`config.mk`:
```
export PLATFORM = asap7
export DESIGN_NAME = passcode_lock_ctrl
export DESIGN_NICKNAME = d
export VERILOG_FILES = /design/src/rtl/passcode_lock_ctrl.sv
export SDC_FILE = /design/constraint.sdc
export NUM_CORES = 1
export LEC_CHECK = 0
export BUFFER_PORTS_ARGS = -buffer_cell BUFx2_ASAP7_75t_R
export CAP_MARGIN = 30
export CORE_ASPECT_RATIO = 1.2
export CORE_UTILIZATION = 27
export CORNER = TC
export CTS_CLUSTER_DIAMETER = 5
export CTS_CLUSTER_SIZE = 8
export DETAILED_ROUTE_END_ITERATION = 6
export PLACE_DENSITY_LB_ADDON = 0.05
export SYNTH_ARGS = -nofsm -noshare
export SYNTH_HDL_FRONTEND = slang
export SYNTH_SLANG_ARGS = --single-unit
```
`constraint.sdc`:
```
# times in ps, capacitances in fF
create_clock -name clk -period 490 [get_ports clk]
set_clock_uncertainty 15 [all_clocks]
set_input_delay 73.5 -clock clk [delete_from_list [all_inputs] [get_ports clk]]
set_output_delay 73.5 -clock clk [all_outputs]
set_load 1 [all_outputs]
```
`src/rtl/passcode_lock_ctrl.sv`:
```
// Four-digit passcode lock: digit entry handshake, compare, timed open window,
// key reprogramming and a timed lockout after repeated wrong entries.
module passcode_lock_ctrl #(
  // Digits 1,2,4,8 packed as 5-bit fields, digit0 in [4:0]
  parameter logic [19:0] DEFAULT_KEY    = {5'd8, 5'd4, 5'd2, 5'd1},
  parameter int          MAX_FAILS      = 3,
  parameter int          LOCKOUT_CYCLES = 16,
  parameter int          OPEN_CYCLES    = 32
) (
  input  logic        clk,
  input  logic        rst,
  input  logic        code_valid,
  input  logic [31:0] code_in,
  output logic        code_ready,
  input  logic        prog_en,
  input  logic        lock_cmd,
  output logic        unlocked,
  output logic        alarm,
  output logic        invalid_code,
  output logic [1:0]  fail_cnt,
  output logic [2:0]  state
);

  localparam int MAX_T = (OPEN_CYCLES > LOCKOUT_CYCLES) ? OPEN_CYCLES : LOCKOUT_CYCLES;
  localparam int TW    = $clog2(MAX_T + 1);
  localparam logic [TW-1:0] OPEN_LOAD    = TW'(OPEN_CYCLES - 1);
  localparam logic [TW-1:0] LOCKOUT_LOAD = TW'(LOCKOUT_CYCLES - 1);

  typedef enum logic [2:0] {
    S_LOCKED  = 3'd0,
    S_CHECK   = 3'd1,
    S_OPEN    = 3'd2,
    S_PROG    = 3'd3,
    S_LOCKOUT = 3'd4
  } state_t;

  state_t        state_q, state_d;
  logic [19:0]   key_q, key_d;
  logic [19:0]   entry_q, entry_d;
  logic [19:0]   shadow_q, shadow_d;
  logic [1:0]    idx_q, idx_d;
  logic [1:0]    fail_q, fail_d;
  logic [TW-1:0] timer_q, timer_d;
  logic          ready_q, ready_d;
  logic          unlocked_q, unlocked_d;
  logic          alarm_q, alarm_d;
  logic          invalid_q, invalid_d;

  logic       accept;
  logic       digit_ok;
  logic [1:0] fail_inc;

  assign accept   = code_valid & ready_q;
  assign digit_ok = (code_in[31:5] == 27'd0);
  assign fail_inc = (fail_q == 2'd3) ? 2'd3 : fail_q + 2'd1;

  always_comb begin
    state_d   = state_q;
    key_d     = key_q;
    entry_d   = entry_q;
    shadow_d  = shadow_q;
    idx_d     = idx_q;
    fail_d    = fail_q;
    timer_d   = timer_q;
    invalid_d = accept & ~digit_ok;

    case (state_q)
      S_LOCKED: begin
        if (accept && digit_ok) begin
          entry_d[5*idx_q +: 5] = code_in[4:0];
          idx_d = idx_q + 2'd1;
          if (idx_q == 2'd3) state_d = S_CHECK;
        end
      end
      S_CHECK: begin
        if (entry_q == key_q) begin
          state_d = S_OPEN;
          fail_d  = 2'd0;
          timer_d = OPEN_LOAD;
        end else begin
          fail_d = fail_inc;
          if (int'(fail_inc) == MAX_FAILS) begin
            state_d = S_LOCKOUT;
            timer_d = LOCKOUT_LOAD;
          end else begin
            state_d = S_LOCKED;
          end
        end
      end
      S_OPEN: begin
        if (lock_cmd)                state_d = S_LOCKED;
        else if (prog_en)            state_d = S_PROG;
        else if (timer_q == '0)      state_d = S_LOCKED;
        else                         timer_d = timer_q - TW'(1);
      end
      S_PROG: begin
        if (accept && digit_ok) begin
          shadow_d[5*idx_q +: 5] = code_in[4:0];
          idx_d = idx_q + 2'd1;
          if (idx_q == 2'd3) begin
            key_d   = shadow_d;
            state_d = S_LOCKED;
          end
        end
      end
      S_LOCKOUT: begin
        if (timer_q == '0) begin
          state_d = S_LOCKED;
          fail_d  = 2'd0;
        end else begin
          timer_d = timer_q - TW'(1);
        end
      end
      default: state_d = S_LOCKED;
    endcase

    // Any fresh entry into a digit-collecting state drops a partial code
    if ((state_d != state_q) && ((state_d == S_LOCKED) || (state_d == S_PROG)))
      idx_d = 2'd0;

    ready_d    = (state_d == S_LOCKED) || (state_d == S_PROG);
    unlocked_d = (state_d == S_OPEN) || (state_d == S_PROG);
    alarm_d    = (state_d == S_LOCKOUT);
  end

  always_ff @(posedge clk or posedge rst) begin
    if (rst) begin
      state_q    <= S_LOCKED;
      key_q      <= DEFAULT_KEY;
      entry_q    <= 20'd0;
      shadow_q   <= 20'd0;
      idx_q      <= 2'd0;
      fail_q     <= 2'd0;
      timer_q    <= '0;
      ready_q    <= 1'b0;
      unlocked_q <= 1'b0;
      alarm_q    <= 1'b0;
      invalid_q  <= 1'b0;
    end else begin
      state_q    <= state_d;
      key_q      <= key_d;
      entry_q    <= entry_d;
      shadow_q   <= shadow_d;
      idx_q      <= idx_d;
      fail_q     <= fail_d;
      timer_q    <= timer_d;
      ready_q    <= ready_d;
      unlocked_q <= unlocked_d;
      alarm_q    <= alarm_d;
      invalid_q  <= invalid_d;
    end
  end

  assign code_ready   = ready_q;
  assign unlocked     = unlocked_q;
  assign alarm        = alarm_q;
  assign invalid_code = invalid_q;
  assign fail_cnt     = fail_q;
  assign state        = state_q;

endmodule
```
`asap7_excerpts/config.mk`:
```
# Excerpt of asap7/config.mk
# The design's config.mk overrides what is set with ?=.
export DONT_USE_CELLS          = *x1p*_ASAP7* *xp*_ASAP7*
export DONT_USE_CELLS          += SDF* ICG*
export IO_PLACER_H             ?= M4
export IO_PLACER_V             ?= M5
export MIN_ROUTING_LAYER       ?= M2
export MIN_CLK_ROUTING_LAYER   ?= M4
export MAX_ROUTING_LAYER       ?= M7
```
`asap7_excerpts/tech.lef`:
```
# Excerpt of asap7/lef/asap7_tech_1x_201209.lef
LAYER M1
  TYPE ROUTING ;
  DIRECTION VERTICAL ;
  PITCH 0.036 ;
  WIDTH 0.018 ;
END M1
LAYER M2
  TYPE ROUTING ;
  DIRECTION HORIZONTAL ;
  WIDTH 0.018 ;
  PITCH 0.045 0.036 ;
END M2
LAYER M3
  TYPE ROUTING ;
  DIRECTION VERTICAL ;
  PITCH 0.036 ;
  WIDTH 0.018 ;
END M3
LAYER M4
  TYPE ROUTING ;
  DIRECTION HORIZONTAL ;
  PITCH 0.048 ;
  WIDTH 0.024 ;
END M4
LAYER M5
  TYPE ROUTING ;
  DIRECTION VERTICAL ;
  PITCH 0.048 ;
  WIDTH 0.024 ;
END M5
LAYER M6
  TYPE ROUTING ;
  DIRECTION HORIZONTAL ;
  PITCH 0.064 ;
  WIDTH 0.032 ;
END M6
LAYER M7
  TYPE ROUTING ;
  DIRECTION VERTICAL ;
  PITCH 0.064 ;
  WIDTH 0.032 ;
  TYPE ROUTING ;
  DIRECTION VERTICAL ;
END M7
# Excerpt of asap7/lef/asap7sc7p5t_28_R_1x_220121a.lef
SITE asap7sc7p5t
  CLASS CORE ;
  SIZE 0.054 BY 0.270 ;
END asap7sc7p5t
```
`asap7_excerpts/setRC.tcl`:
```
# Excerpt of asap7/setRC.tcl
# kohm/um and fF/um, for estimates until the routed wires are extracted.
set_layer_rc -layer M2 -resistance 4.62311E-02 -capacitance 1.84542E-01
set_layer_rc -layer M3 -resistance 3.63251E-02 -capacitance 1.53955E-01
set_layer_rc -layer M4 -resistance 2.03083E-02 -capacitance 1.89434E-01
set_layer_rc -layer M5 -resistance 1.93005E-02 -capacitance 1.71593E-01
set_layer_rc -layer M6 -resistance 1.18619E-02 -capacitance 1.76146E-01
set_layer_rc -layer M7 -resistance 1.25311E-02 -capacitance 1.47030E-01
set_wire_rc -signal -resistance 3.23151E-02 -capacitance 1.73323E-01
set_wire_rc -clock -resistance 5.13971E-02 -capacitance 1.44549E-01
```
`asap7_excerpts/cells.lib`:
```
/* Parts of the Liberty data used for synthesis and timing (excerpt, values as in the source). It
   holds, for a selection of cell families, the type with the most instances after synthesis of the
   first run. It also covers part of the worst setup path after synthesis of the first run. Delay
   tables are given for some arcs of that path. Of an arc's conditions, only those that set its
   delay on the path are kept. Units and nominal conditions, the same in each file, are given once.
   Other cells, attributes and tables are omitted. */
/* asap7/lib/NLDM/asap7sc7p5t_AO_RVT_TT_nldm_211120.lib.gz */
library (asap7sc7p5t_AO_RVT_TT_nldm_211120) {
  delay_model : table_lookup;
  capacitive_load_unit (1,ff);
  leakage_power_unit : "1pW";
  time_unit : "1ps";
  voltage_unit : "1V";
  input_threshold_pct_fall : 50;
  input_threshold_pct_rise : 50;
  nom_temperature : 25;
  nom_voltage : 0.7;
  output_threshold_pct_fall : 50;
  output_threshold_pct_rise : 50;
  slew_lower_threshold_pct_fall : 10;
  slew_lower_threshold_pct_rise : 10;
  slew_upper_threshold_pct_fall : 90;
  slew_upper_threshold_pct_rise : 90;
  operating_conditions (PVT_0P7V_25C) {
    process : 1;
    temperature : 25;
    voltage : 0.7;
  }
  lu_table_template (delay_template_7x7_x1) {
    variable_1 : input_net_transition;
    variable_2 : total_output_net_capacitance;
  }
  cell (AO21x1_ASAP7_75t_R) {
    area : 0.08748;
    leakage_power () {
      value : 121.333;
    }
    pin (Y) {
      direction : output;
      function : "(A1 * A2) + (B)";
      max_capacitance : 46.08;
    }
    pin (A1) {
      direction : input;
      capacitance : 0.556025;
    }
    pin (A2) {
      direction : input;
      capacitance : 0.57002;
    }
    pin (B) {
      direction : input;
      capacitance : 0.570737;
    }
  }
  cell (AO221x1_ASAP7_75t_R) {
    area : 0.1458;
    pin (Y) {
      direction : output;
      function : "(A1 * A2) + (B1 * B2) + (C)";
      max_capacitance : 46.08;
      timing () {
        related_pin : "B2";
        timing_sense : positive_unate;
        timing_type : combinational;
        when : "(A1 * !A2 * B1 * !C)";
        cell_fall (delay_template_7x7_x1) {
          index_1 ("5, 10, 20, 40, 80, 160, 320");
          index_2 ("0.72, 1.44, 2.88, 5.76, 11.52, 23.04, 46.08");
          values ( \
            "27.4815, 31.0842, 37.031, 47.3504, 66.5063, 103.988, 178.705", \
            "28.7274, 32.323, 38.2752, 48.5892, 67.7418, 105.237, 179.954", \
            "31.5795, 35.1808, 41.1322, 51.4441, 70.6053, 108.109, 182.826", \
            "37.4511, 41.0643, 47.0071, 57.3157, 76.4783, 113.978, 188.697", \
            "46.1815, 49.9456, 56.0255, 66.5687, 85.921, 123.458, 198.176", \
            "58.1104, 62.0602, 68.2256, 78.9749, 98.3479, 136.295, 211.041", \
            "74.079, 78.5137, 85.2404, 96.1473, 115.476, 153.167, 228.291" \
          );
        }
      }
    }
    pin (A1) {
      direction : input;
      capacitance : 0.47191;
    }
    pin (A2) {
      direction : input;
      capacitance : 0.437606;
    }
    pin (B1) {
      direction : input;
      capacitance : 0.517836;
    }
    pin (B2) {
      direction : input;
      capacitance : 0.484954;
    }
    pin (C) {
      direction : input;
      capacitance : 0.481658;
    }
  }
}
/* asap7/lib/NLDM/asap7sc7p5t_OA_RVT_TT_nldm_211120.lib.gz */
library (asap7sc7p5t_OA_RVT_TT_nldm_211120) {
  cell (OA21x2_ASAP7_75t_R) {
    area : 0.10206;
    leakage_power () {
      value : 177.822;
    }
    pin (Y) {
      direction : output;
      function : "(A1 * B) + (A2 * B)";
      max_capacitance : 92.16;
    }
    pin (A1) {
      direction : input;
      capacitance : 0.554684;
    }
    pin (A2) {
      direction : input;
      capacitance : 0.584891;
    }
    pin (B) {
      direction : input;
      capacitance : 0.572654;
    }
  }
}
/* asap7/lib/NLDM/asap7sc7p5t_SEQ_RVT_TT_nldm_220123.lib */
library (asap7sc7p5t_SEQ_RVT_TT_nldm_220123) {
  cell (DFFASRHQNx1_ASAP7_75t_R) {
    area : 0.37908;
    leakage_power () {
      value : 288.555;
    }
    pin (QN) {
      direction : output;
      function : "IQN";
      max_capacitance : 46.08;
    }
    pin (CLK) {
      direction : input;
      capacitance : 0.462899;
    }
    pin (D) {
      direction : input;
      capacitance : 0.561679;
    }
    pin (RESETN) {
      direction : input;
      capacitance : 0.73979;
    }
    pin (SETN) {
      direction : input;
      capacitance : 1.07945;
    }
    ff (IQN,IQNN) {
      clear : "!SETN";
      clocked_on : "CLK";
      next_state : "!D";
      preset : "!RESETN";
    }
  }
}
/* asap7/lib/NLDM/asap7sc7p5t_SIMPLE_RVT_TT_nldm_211120.lib.gz */
library (asap7sc7p5t_SIMPLE_RVT_TT_nldm_211120) {
  lu_table_template (delay_template_7x7_x1) {
    variable_1 : input_net_transition;
    variable_2 : total_output_net_capacitance;
  }
  cell (NAND2x1_ASAP7_75t_R) {
    area : 0.08748;
    leakage_power () {
      value : 91.2355;
    }
    pin (Y) {
      direction : output;
      function : "(!A) + (!B)";
      max_capacitance : 46.08;
    }
    pin (A) {
      direction : input;
      capacitance : 0.990183;
    }
    pin (B) {
      direction : input;
      capacitance : 0.990331;
    }
  }
  cell (OR4x1_ASAP7_75t_R) {
    area : 0.10206;
    pin (Y) {
      direction : output;
      function : "(A) + (B) + (C) + (D)";
      max_capacitance : 46.08;
      timing () {
        related_pin : "D";
        timing_sense : positive_unate;
        timing_type : combinational;
        cell_fall (delay_template_7x7_x1) {
          index_1 ("5, 10, 20, 40, 80, 160, 320");
          index_2 ("0.72, 1.44, 2.88, 5.76, 11.52, 23.04, 46.08");
          values ( \
            "36.674, 40.7448, 47.3437, 58.3922, 78.1093, 115.792, 190.54", \
            "37.6846, 41.7428, 48.3407, 59.393, 79.099, 116.809, 191.546", \
            "39.549, 43.6281, 50.2253, 61.2706, 80.98, 118.685, 193.412", \
            "42.9612, 47.0284, 53.5922, 64.6341, 84.3385, 122.039, 196.768", \
            "47.8582, 52.0525, 58.8766, 70.0989, 89.9795, 127.712, 202.461", \
            "54.7942, 59.236, 66.3184, 77.8726, 98.0583, 136.125, 210.858", \
            "65.7483, 70.5089, 78.165, 90.1969, 110.737, 148.931, 224.166" \
          );
        }
      }
    }
    pin (A) {
      direction : input;
      capacitance : 0.596175;
    }
    pin (B) {
      direction : input;
      capacitance : 0.551855;
    }
    pin (C) {
      direction : input;
      capacitance : 0.547777;
    }
    pin (D) {
      direction : input;
      capacitance : 0.567232;
    }
  }
  cell (XNOR2x2_ASAP7_75t_R) {
    area : 0.16038;
    leakage_power () {
      value : 236.537;
    }
    pin (Y) {
      direction : output;
      function : "(A * B) + (!A * !B)";
      max_capacitance : 92.16;
    }
    pin (A) {
      direction : input;
      capacitance : 0.972655;
    }
    pin (B) {
      direction : input;
      capacitance : 0.940348;
    }
  }
}
```
# [Use of the excerpt's cells after synthesis of the first run]
[synth_cell_usage] lib_cell="DFFASRHQNx1" count=70 total_area_um2=26.536
[synth_cell_usage] lib_cell="NAND2x1" count=32 total_area_um2=2.799
[synth_cell_usage] lib_cell="OA21x2" count=29 total_area_um2=2.960
[synth_cell_usage] lib_cell="AO21x1" count=23 total_area_um2=2.012
[synth_cell_usage] lib_cell="XNOR2x2" count=21 total_area_um2=3.368
[synth_cell_usage] lib_cell="OR4x1" count=6 total_area_um2=0.612
[synth_cell_usage] lib_cell="AO221x1" count=2 total_area_um2=0.292
[synth_cell_usage] lib_cell="other types (21)" count=166 total_area_um2=14.624
[synth_cell_usage] lib_cell="all cells" count=349 total_area_um2=53.202

# [Cell delays on the worst setup path before layout of the first run]
# Ideal clock, no wire load.
[synth_launch] kind="input to register" input_arrival_ps=73.5
[synth_path_arcs] lib_cell="OR4x1" arc="D->Y" edge_in_out="fall->fall" input_transition_ps=0.0 load_cap_fF=0.51 arc_delay_ps=34.4 t_out_ps=107.9
[synth_path_arcs] lib_cell="OR5x1" arc="E->Y" edge_in_out="fall->fall" input_transition_ps=12.5 load_cap_fF=1.95 arc_delay_ps=54.1 t_out_ps=162.1
[synth_path_arcs] lib_cell="OR5x2" arc="C->Y" edge_in_out="fall->fall" input_transition_ps=25.2 load_cap_fF=3.06 arc_delay_ps=63.2 t_out_ps=225.2
[synth_path_arcs] lib_cell="OA211x2" arc="A2->Y" edge_in_out="fall->fall" input_transition_ps=26.3 load_cap_fF=0.55 arc_delay_ps=35.5 t_out_ps=260.7
[synth_path_arcs] lib_cell="OA21x2" arc="A1->Y" edge_in_out="fall->fall" input_transition_ps=12.6 load_cap_fF=0.48 arc_delay_ps=23.4 t_out_ps=284.2
[synth_path_arcs] lib_cell="AO221x1" arc="B2->Y" edge_in_out="fall->fall" input_transition_ps=8.1 load_cap_fF=1.20 arc_delay_ps=30.7 t_out_ps=314.8
[synth_path_arcs] lib_cell="BUFx6f" arc="A->Y" edge_in_out="fall->fall" input_transition_ps=15.5 load_cap_fF=6.60 arc_delay_ps=22.4 t_out_ps=337.3
[synth_path_arcs] lib_cell="NAND2x1" arc="A->Y" edge_in_out="fall->rise" input_transition_ps=12.3 load_cap_fF=0.44 arc_delay_ps=11.8 t_out_ps=349.0
[synth_path_arcs] lib_cell="AO32x2" arc="B1->Y" edge_in_out="rise->rise" input_transition_ps=11.8 load_cap_fF=0.56 arc_delay_ps=27.7 t_out_ps=376.7
[synth_capture] arrival_time_ps=376.7 required_time_ps=454.2 slack_ps=77.5

==> results of run 1 <==
==> state kept, by name, summed over array words and instances (netlist names) <==
signal,cells
alarm,1
code_ready,1
entry_q,20
fail_cnt,2
idx_q,2
invalid_code,1
key_q,20
shadow_q,15
state,1
timer_q,6
unlocked,1
==> cells in the final DEF (no fill, tap or decap), types with 2 or more instances in the layout <==
cell          n
BUFx3         7
OR3x1        16
AOI21x1      18
OR5x1         6
AO21x1       23
INVx1        20
OR4x1         6
TIEHIx1      70
BUFx2        45
BUFx10        2
DFFASRHQNx1  70
INVx2         2
AND4x1        7
BUFx4         9
INVx4         2
NOR2x1       19
AND2x2       20
OAI21x1       8
OA21x2       29
NAND2x1      32
XNOR2x2      21
AO221x1       2
AND3x1       17
INVx3         2
==> logic make-up after synthesis <==
group | count (synthesis) | synth area share (%)
flip-flops | 70 | 49.9
AO/OA/AOI/OAI | 83 | 16.3
XOR/XNOR | 21 | 6.33
AND/OR/NAND/NOR | 127 | 21.8
buffers and inverters | 47 | 5.56
other | 1 | 0.0822
==> synthesized netlist by cell type, types with 2 or more instances <==
master | count | share of area [%]
AND2x2 | 20 | 3.3
AND3x1 | 17 | 2.8
AND4x1 | 7 | 1.3
AO21x1 | 23 | 3.8
AO221x1 | 2 | 0.55
AOI21x1 | 18 | 3.9
BUFx2 | 18 | 2.5
BUFx3 | 6 | 0.99
DFFASRHQNx1 | 70 | 50
INVx1 | 21 | 1.7
NAND2x1 | 32 | 5.3
NOR2x1 | 19 | 3.1
OA21x2 | 29 | 5.6
OAI21x1 | 8 | 1.8
OR3x1 | 16 | 2.6
OR4x1 | 6 | 1.2
OR5x1 | 6 | 1.3
XNOR2x2 | 21 | 6.3
==> routing by layer <==
metal	up-vias	GRT usage, %	wire length [um]
M7	-	0	0
M2	2015	12.4	467
M6	0	0	0
M5	0	2.88	59
M4	51	1.32	44
M3	99	11.7	591
M1	1322	-	-
==> area by class of cell <==
type,count,area [um^2]
Clock buffer,12,1.50
Clock inverter,4,0.321
Fill cell,915,129
Inverter,22,0.991
Multi-Input combinational cell,231,23.7
Sequential cell,70,26.5
Tap cell,112,3.27
Tie cell,70,3.06
Timing Repair Buffer,52,3.89
==> metrics by stage <==
step	area [um^2]	utilization, %	hold WS [ps]	instances
final	63.2	32.8	13.6	573
after floorplan	56.2	-	41.7	418
after CTS	63.2	32.8	10.6	573
after global routing	63.2	32.8	9.06	573
after global placement	61.4	31.9	43.4	557
after detailed placement	61.4	31.9	44.1	557
==> how the worst max path moves through the flow <==
stage                 from    endpoint  slack, ps
6_report          idx_q[0]  timer_q[1]         69
5_1_grt           idx_q[0]  timer_q[2]         57
4_1_cts           idx_q[0]  timer_q[2]         68
3_5_place_dp   code_in[12]  timer_q[2]         27
3_3_place_gp   code_in[12]  timer_q[2]         30
2_1_floorplan  code_in[12]  timer_q[4]         77
==> power groups by stage <==
stage	combinational, W	clock, W	sequential [W]
after floorplan	0.00000893	0	0.000139
after global placement	0.0000156	0	0.000139
after detailed placement	0.0000156	0	0.000139
after CTS	0.0000157	0.000129	0.000134
after global routing	0.0000169	0.000135	0.000134
final	0.0000155	0.000125	0.000134
==> results.yml, run 1 <==
run_status:
  outcome: "finished, final reports clean"
worst_hold_path:
  min-delay-start: "code_valid"
  hold_end: "invalid_code"
  holdCritPathClass: "in2reg"
  holdPathStages: 2
placed_design:
  port_buffers: 45
  place.gp.congestion: 0.536
  place_ws_ps: 27.3
  dp_hpwl_um: 823
clock_tree:
  clk_pin_slew_ps: 24
  cts_setup_buffers: 0
  cts_hold_buf: 0
  numCtsBuffers: 9
  cts_tree: "done"
  ctsResizeCount: 0
  ctsHtreeMaxLevel: 3
  numClockSinks: 70
  clk_path_buf_depth: 2
  clkLatencyLatePin_ps: 64
  cts-root-buf: "BUFx4"
worst_setup_path:
  worst-endpoint-arrival_ps: 453
  path_depth: 7
  regToRegSetupSlack_ps: 69
  slowest_delay_ps: 91
  startpoint_type: "flip-flop"
  slowest_stage: "DFFASRHQNx1"
  crit_family: "simple AND/OR/NAND/NOR gates"
  cp.required_ps: 522
  crit_top_cell: "OA21x2"
  timing.rr.end: "timer_q[1]"
  crit_chain: "OR4x1 -> OR5x2 -> OA211x2 -> OA21x2 -> AO221x1 -> NAND2x2 -> OA21x2"
  endpoint_kind: "flip-flop"
  cp_max_fo: 9
  critPathKind: "reg2reg"
  worst-path-buf-inv: 0
  rr_startpoint: "idx_q[0]"
  rr_worst_depth: 7
layout:
  syn_to_final_growth_pct: 18.9
  drive_gt1_share_pct: 31.7
  final_net_count: 493
  insertedDiodeCount: 0
sta:
  fmax_ghz: 2.37
  setup_tns_ps: 0
  tightest_slew_ps: 175
  fin_ws_ps: 68.9
  setup_violations: 0
  slew_headroom_pct: 45.4
  drv_slew: 0
  grt_setup_unrepaired: "no"
  finalHoldViolCount: 0
  period_share_pct: 85.9
  min_period_ps: 421
synth:
  synth_cell_types: 28
  netlist_instances: 349
  synth-seq-cells: 70
  synth.avg_cell_area_um2: 0.152
  async_flop_share_pct: 100
  ys.flop_type: "DFFASRHQNx1"
  synth_area_um2: 53.2
  yosysSeqAreaShare_pct: 49.9
  yosysWarnings: 1
detailed_routing:
  firstDrtPassIters: 2
  drt-total-wl_mm: 1.16
  wl_per_cell_um: 2.03
  route.detailed.drc: 0
  num_vias: 3487
  drt-initial-drc-count: 106
  drtAntennaViolNets: 0
  vias_per_cell: 6.09
floorplan:
  die_height_um: 17.4
  initial_core_util_pct: 27.6
  boundaryPins: 46
  die_x_um: 14.8
  dieArea_um2: 257
  core_area_um2: 193
  row_count: 56
global_routing:
  grt_pass1_vias: 3380
  overflow: 0
  grt_max_degree: 35
  grt_pass1_wl_mm: 1.79
  grt_usage_pct: 5.78
power_and_ir_drop:
  p_sw_w: 0.0000753
  internal_power_w: 0.000199
  seqPwrFrac_pct: 48.9
  power_frac_comb_pct: 5.7
  total_power_w: 0.000275
  power.density_nw_per_um2: 4340
  ir_worst_vdd_mv: 1.47
  swShare_pct: 27.4
  p_clk_share_pct: 45.4
  p_leak_nw: 53.6
job:
  max_cap_viol_count: 0
No activity file was read; power rests on OpenSTA's default activity.
==> inputs of run 2 (changes only) <==
==> constraint.sdc (replaced) <==
# times in ps, capacitances in fF
create_clock -name clk -period 520 [get_ports clk]
set_clock_uncertainty 15 [all_clocks]
set_input_delay 78 -clock clk [delete_from_list [all_inputs] [get_ports clk]]
set_output_delay 78 -clock clk [all_outputs]
set_load 1 [all_outputs]
==> run 2 against run 1 <==
Critical path type unchanged. Via count rose by 0.75%. Sequential share of layout area rose by 0.20 points. Critical endpoint is now timer_q[2]. Non-clock buffer count fell by 3. Combinational power fell by 6%. First-iteration DRC count fell by 36%. Sequential power fell by 5%. Maximum frequency fell by 0.87%. Setup slack improved by 26 ps. Design area fell by 0.48%. Worst hold slack improved by 8.1 ps. Register-to-register slack improved by 26 ps. Final cell count fell by 0.52%.
==> results.yml, run 2 (synthesis results as in run 1) <==
layout:
  reg.largest.list: "entry_q: 20 flops, key_q: 20 flops, shadow_q: 15 flops"
  syn_to_final_growth_pct: 18.3
  n_fill_cell: 928
  final_cells: 570
  layout_common_cells: "70 x DFFASRHQNx1, 70 x TIEHIx1, 47 x BUFx2"
  final_net_count: 490
  insertedDiodeCount: 0
  drive_gt1_share_pct: 31.2
detailed_routing:
  wl_per_cell_um: 2.02
  route.detailed.drc: 0
  num_vias: 3513
  drtAntennaViolNets: 0
  drt-initial-drc-count: 68
  vias_per_cell: 6.16
  drt-total-wl_mm: 1.15
  firstDrtPassIters: 4
worst_hold_path:
  holdPathStages: 2
  holdCritPathClass: "in2reg"
clock_tree:
  numClockSinks: 70
  clkLatencyLatePin_ps: 63
  ctsHtreeMaxLevel: 3
  numCtsBuffers: 9
  cts_tree: "done"
  cts_setup_buffers: 0
  cts-root-buf: "BUFx4"
  clk_path_buf_depth: 2
  ctsResizeCount: 0
  clk_pin_slew_ps: 23
  cts_hold_buf: 0
sta:
  setup_violations: 0
  setup_tns_ps: 0
  tightest_slew_ps: 182
  drv_slew: 0
  fmax_ghz: 2.35
  grt_setup_unrepaired: "no"
  min_period_ps: 425
  finalHoldViolCount: 0
  period_share_pct: 81.7
  slew_headroom_pct: 43.0
worst_setup_path:
  slowest_delay_ps: 93
  crit_top_cell: "OA21x2"
  crit_chain: "OR4x1 -> OR5x2 -> OA211x2 -> OA21x2 -> AO221x1 -> NAND2x2 -> OA21x2"
  critPathKind: "reg2reg"
  path_depth: 7
  worst-path-buf-inv: 0
  rr_worst_depth: 7
  cp_max_fo: 9
  slowest_stage: "DFFASRHQNx1"
  endpoint_kind: "flip-flop"
  cp.required_ps: 551
  worst-endpoint-arrival_ps: 456
  crit_family: "simple AND/OR/NAND/NOR gates"
  startpoint_type: "flip-flop"
placed_design:
  port_buffers: 45
  dp_hpwl_um: 805
  place.gp.congestion: 0.543
  dp.cells: 554
floorplan:
  dieArea_um2: 257
  core_area_um2: 193
  die_x_um: 14.8
  initial_core_util_pct: 27.6
  row_count: 56
  die_height_um: 17.4
  boundaryPins: 46
global_routing:
  grt_pass1_wl_mm: 1.81
  grt_usage_pct: 5.77
  grt_max_degree: 38
  overflow: 0
  grt_pass1_vias: 3376
job:
  max_cap_viol_count: 0
power_and_ir_drop:
  internal_power_w: 0.000188
  power_frac_comb_pct: 5.7
  ir_worst_vdd_mv: 1.30
  power.density_nw_per_um2: 4080
  swShare_pct: 26.6
  seqPwrFrac_pct: 49.4
  p_sw_w: 0.0000683
  p_clk_share_pct: 45.0
  p_leak_nw: 52.8
run_status:
  outcome: "finished, final reports clean"
==> run 2: layout make-up <==
cell class	instances	area, um^2	area share [%]
multi-input cells	231	23.7	37.6
clock buffers	14	1.62	2.57
tie cells	70	3.06	4.87
well taps	112	3.27	5.19
repair buffers	49	3.63	5.77
inverters	22	0.991	1.58
flip-flops and latches	70	26.5	42.2
clock inverters	2	0.160	0.255
==> run 2: power groups by stage <==
stage	Sequential (W)	Combinational, W	Clock, W
after floorplan	0.000131	0.00000841	0
after global placement	0.000131	0.0000147	0
after detailed placement	0.000131	0.0000147	0
after CTS	0.000127	0.0000147	0.000119
after global routing	0.000127	0.0000159	0.000124
final	0.000127	0.0000146	0.000115
==> run 2: per-stage QoR <==
step	hold slack, ps	power (W)	worst slack (ps)	util [%]	instance area, um^2
4_1_cts	19.3	0.000260	96.1	32.7	62.9
5_1_grt	16.9	0.000266	86.0	32.7	62.9
3_3_place_gp	43.3	0.000146	54.1	31.7	61.1
2_1_floorplan	41.7	0.000140	103	-	56.2
3_5_place_dp	43.7	0.000146	53.1	31.7	61.1
6_report	21.7	0.000257	95.1	32.7	62.9
==> run 2: worst paths after layout <==
kind,startpoint,to,slack [ps]
max reg2reg,idx_q[1],timer_q[2],95
min in group asynchronous,rst,invalid_code,37
max,idx_q[1],timer_q[2],95
min,code_valid,invalid_code,22
min reg2reg,shadow_q[7],key_q[7],42
max in group asynchronous,rst,entry_q[19],342
==> run 2: per-layer routing <==
metal / vias to the layer above / GRT usage (%) / wire [um]
M1: 1316 / - / -
M2: 2013 / 13.0 / 465
M3: 134 / 11.3 / 577
M4: 50 / 1.59 / 56
M5: 0 / 2.42 / 52
M6: 0 / 0 / 0
M7: - / 0 / 0
==> run 2: worst reg2reg max path, delay by kind of cell, from the launching register on <==
kind,cells,stage delay [ps]
AOI/OAI and AO/OA,4,145
DFF,1,93
and+or+nand+nor,3,154
==> inputs of run 3 (changes only) <==
--- a/config.mk
+++ b/config.mk
@@ -5,6 +5,7 @@
 export SDC_FILE = /design/constraint.sdc
 export NUM_CORES = 1
 export LEC_CHECK = 0
+export ABC_AREA = 1
 export BUFFER_PORTS_ARGS = -buffer_cell BUFx2_ASAP7_75t_R
 export CAP_MARGIN = 30
 export CORE_ASPECT_RATIO = 1.2
==> constraint.sdc (replaced) <==
# times in ps, capacitances in fF
create_clock -name clk -period 370 [get_ports clk]
set_clock_uncertainty 15 [all_clocks]
set_input_delay 55.5 -clock clk [delete_from_list [all_inputs] [get_ports clk]]
set_output_delay 55.5 -clock clk [all_outputs]
set_load 1 [all_outputs]
==> run 3 against run 2 <==
Total power is 57% higher. Sequential power is 53% higher. Die area increased by 14%. Sequential cell count unchanged. Critical path depth grew 5. Largest power group unchanged.
==> results.yml, run 3 <==
run_status:
  outcome: "finished, final reports clean"
layout:
  final_common_cell: "NOR2x1"
  n_fill_cell: 1103
  syn_to_final_growth_pct: 21.5
  final_core_utilization_pct: 33.7
  insertedDiodeCount: 0
  layout_common_cells: "78 x NOR2x1, 70 x DFFASRHQNx1, 70 x TIEHIx1"
  final_net_count: 610
  reg.largest.list: "entry_q: 20 flops, key_q: 20 flops, shadow_q: 15 flops"
  drive_gt1_share_pct: 31.8
clock_tree:
  cts_hold_buf: 0
  clk_pin_slew_ps: 26
  ctsHtreeMaxLevel: 3
  numCtsBuffers: 9
  clk_path_buf_depth: 2
  clkLatencyLatePin_ps: 65
  cts_tree: "done"
  numClockSinks: 70
  cts-root-buf: "BUFx4"
synth:
  synth_top_area_share_pct: 43.1
  yosysSeqAreaShare_pct: 43.1
  synth_cell_types: 33
  async_flop_share_pct: 100
  synth-seq-cells: 70
  synth_area_um2: 61.6
  ys.flop_type: "DFFASRHQNx1"
  synth_area_leader_cell: "DFFASRHQNx1"
  ys_top_cells_by_count: "79 x NOR2x1, 70 x DFFASRHQNx1, 55 x NAND2x1"
  synth.avg_cell_area_um2: 0.143
  yosysWarnings: 1
  netlist_instances: 432
  synth_most_common_cell: "NOR2x1"
  synthTopCellsByArea: "DFFASRHQNx1 43%, NOR2x1 11%, NAND2x1 7.8%"
detailed_routing:
  drt-initial-drc-count: 87
  num_vias: 4023
  drtAntennaViolNets: 0
  vias_per_cell: 5.76
  wl_per_cell_um: 1.84
  route.detailed.drc: 0
  drt-total-wl_mm: 1.29
  firstDrtPassIters: 4
worst_hold_path:
  holdCritPathClass: "in2async"
placed_design:
  port_buffers: 45
  dp_hpwl_um: 940
  place.gp.congestion: 0.514
floorplan:
  row_count: 60
  dieArea_um2: 293
  boundaryPins: 46
  initial_core_util_pct: 27.7
  die_height_um: 18.5
  die_x_um: 15.8
  core_area_um2: 222
sta:
  finalHoldViolCount: 0
  setup_tns_ps: 0
  tightest_slew_ps: 137
  fmax_ghz: 2.78
  min_period_ps: 360
  slew_headroom_pct: 57.1
  drv_slew: 0
  period_share_pct: 97.4
  setup_violations: 0
  grt_setup_unrepaired: "yes"
worst_setup_path:
  endpoint_kind: "flip-flop"
  worst-endpoint-arrival_ps: 392
  startpoint_type: "flip-flop"
  rr_worst_depth: 12
  rr_startpoint: "entry_q[6]"
  cp_max_fo: 6
  timing.rr.end: "timer_q[4]"
  critPathKind: "reg2reg"
  crit_end: "timer_q[4]"
  crit_start: "entry_q[6]"
  cp.required_ps: 402
  regToRegSetupSlack_ps: 10
global_routing:
  grt_pass1_wl_mm: 2.03
  grt_usage_pct: 5.63
  grt_max_degree: 28
  grt_pass1_vias: 3954
  overflow: 0
power_and_ir_drop:
  total_power_w: 0.000402
  p_leak_nw: 64.1
  ir_worst_vdd_mv: 1.52
  power.density_nw_per_um2: 5380
job:
  max_cap_viol_count: 0
==> run 3: cell families (layout without fill, tap and decap cells) <==
logic type	after synthesis	after routing	synth area share, %
buffers and inverters	53	130	4.87
AOI/OAI and AO/OA	100	100	16.1
other	1	70	0.0710
xor gates and xnor gates	20	20	5.44
DFF	70	70	43.1
and+or+nand+nor	188	188	30.5
==> run 3: power breakdown <==
| group | leakage, nW | internal (W) | total, W | switching (W) |
|---|---|---|---|---|
| Sequential | 13.7 | 0.000189 | 0.000194 | 0.00000520 |
| Clock | 1.88 | 0.0000634 | 0.000151 | 0.0000871 |
| Combinational | 48.5 | 0.0000219 | 0.0000579 | 0.0000359 |
==> run 3: worst min-delay path by stage <==
stage                     start          end  depth (start not counted)
global placement    entry_q[14]  entry_q[14]                          2
finish                      rst  entry_q[15]                          2
CTS                         rst  entry_q[15]                          2
detailed placement  entry_q[14]  entry_q[14]                          2
global route                rst  entry_q[15]                          2
floorplan            code_in[4]   entry_q[4]                          1
==> run 3: metrics by stage <==
step	setup WS, ps	hold WS [ps]	cell area (um^2)	std cells
after global placement	6.85	58.2	72.1	669
after floorplan	26.5	48.4	64.6	501
after global routing	-6.65	1.80	74.8	698
after CTS	4.18	3.32	73.6	685
after detailed placement	5.85	57.9	72.1	669
final	9.68	1.73	74.8	698
==> run 3: worst max-delay path, cell delays in order, from the launching register on <==
cell and delay (ps):
DFFASRHQNx1 72, XOR2x1 33, NOR2x1 17, NAND2x1 15
NOR2x2 18, NAND3x2 18, AOI21x1 24, AOI21x1 18
NAND2x2 16, NOR2x1 15, OAI21x1 37, NOR2x1 26
NOR2x1 13
==> run 3: area by class of cell <==
type,instances,area [um^2],share of cell area (%)
Clock inverter,5,0.394,0.526
Inverter,36,1.78,2.38
Sequential cell,70,26.5,35.5
Timing Repair Buffer,78,6.28,8.40
Tap cell,120,3.50,4.68
Clock buffer,11,1.20,1.60
Multi-Input combinational cell,308,32.1,42.9
Tie cell,70,3.06,4.09
==> run 3: layer usage <==
metal / routed length [um] / track usage, % / up-vias
M3: 667 / 11.7 / 140
M6: 0 / 0 / 0
M7: 0 / 0 / -
M2: 511 / 12.1 / 2275
M4: 57 / 1.39 / 41
M1: - / - / 1567
M5: 48 / 2.27 / 0
==> run 3: repair_timing <==
action / 4_1_cts / 5_1_grt
setup endpoints to repair: 0 / 6
resized for setup: 0 / 1
setup buffers: 0 / 13
hold endpoints to repair: 0 / 0
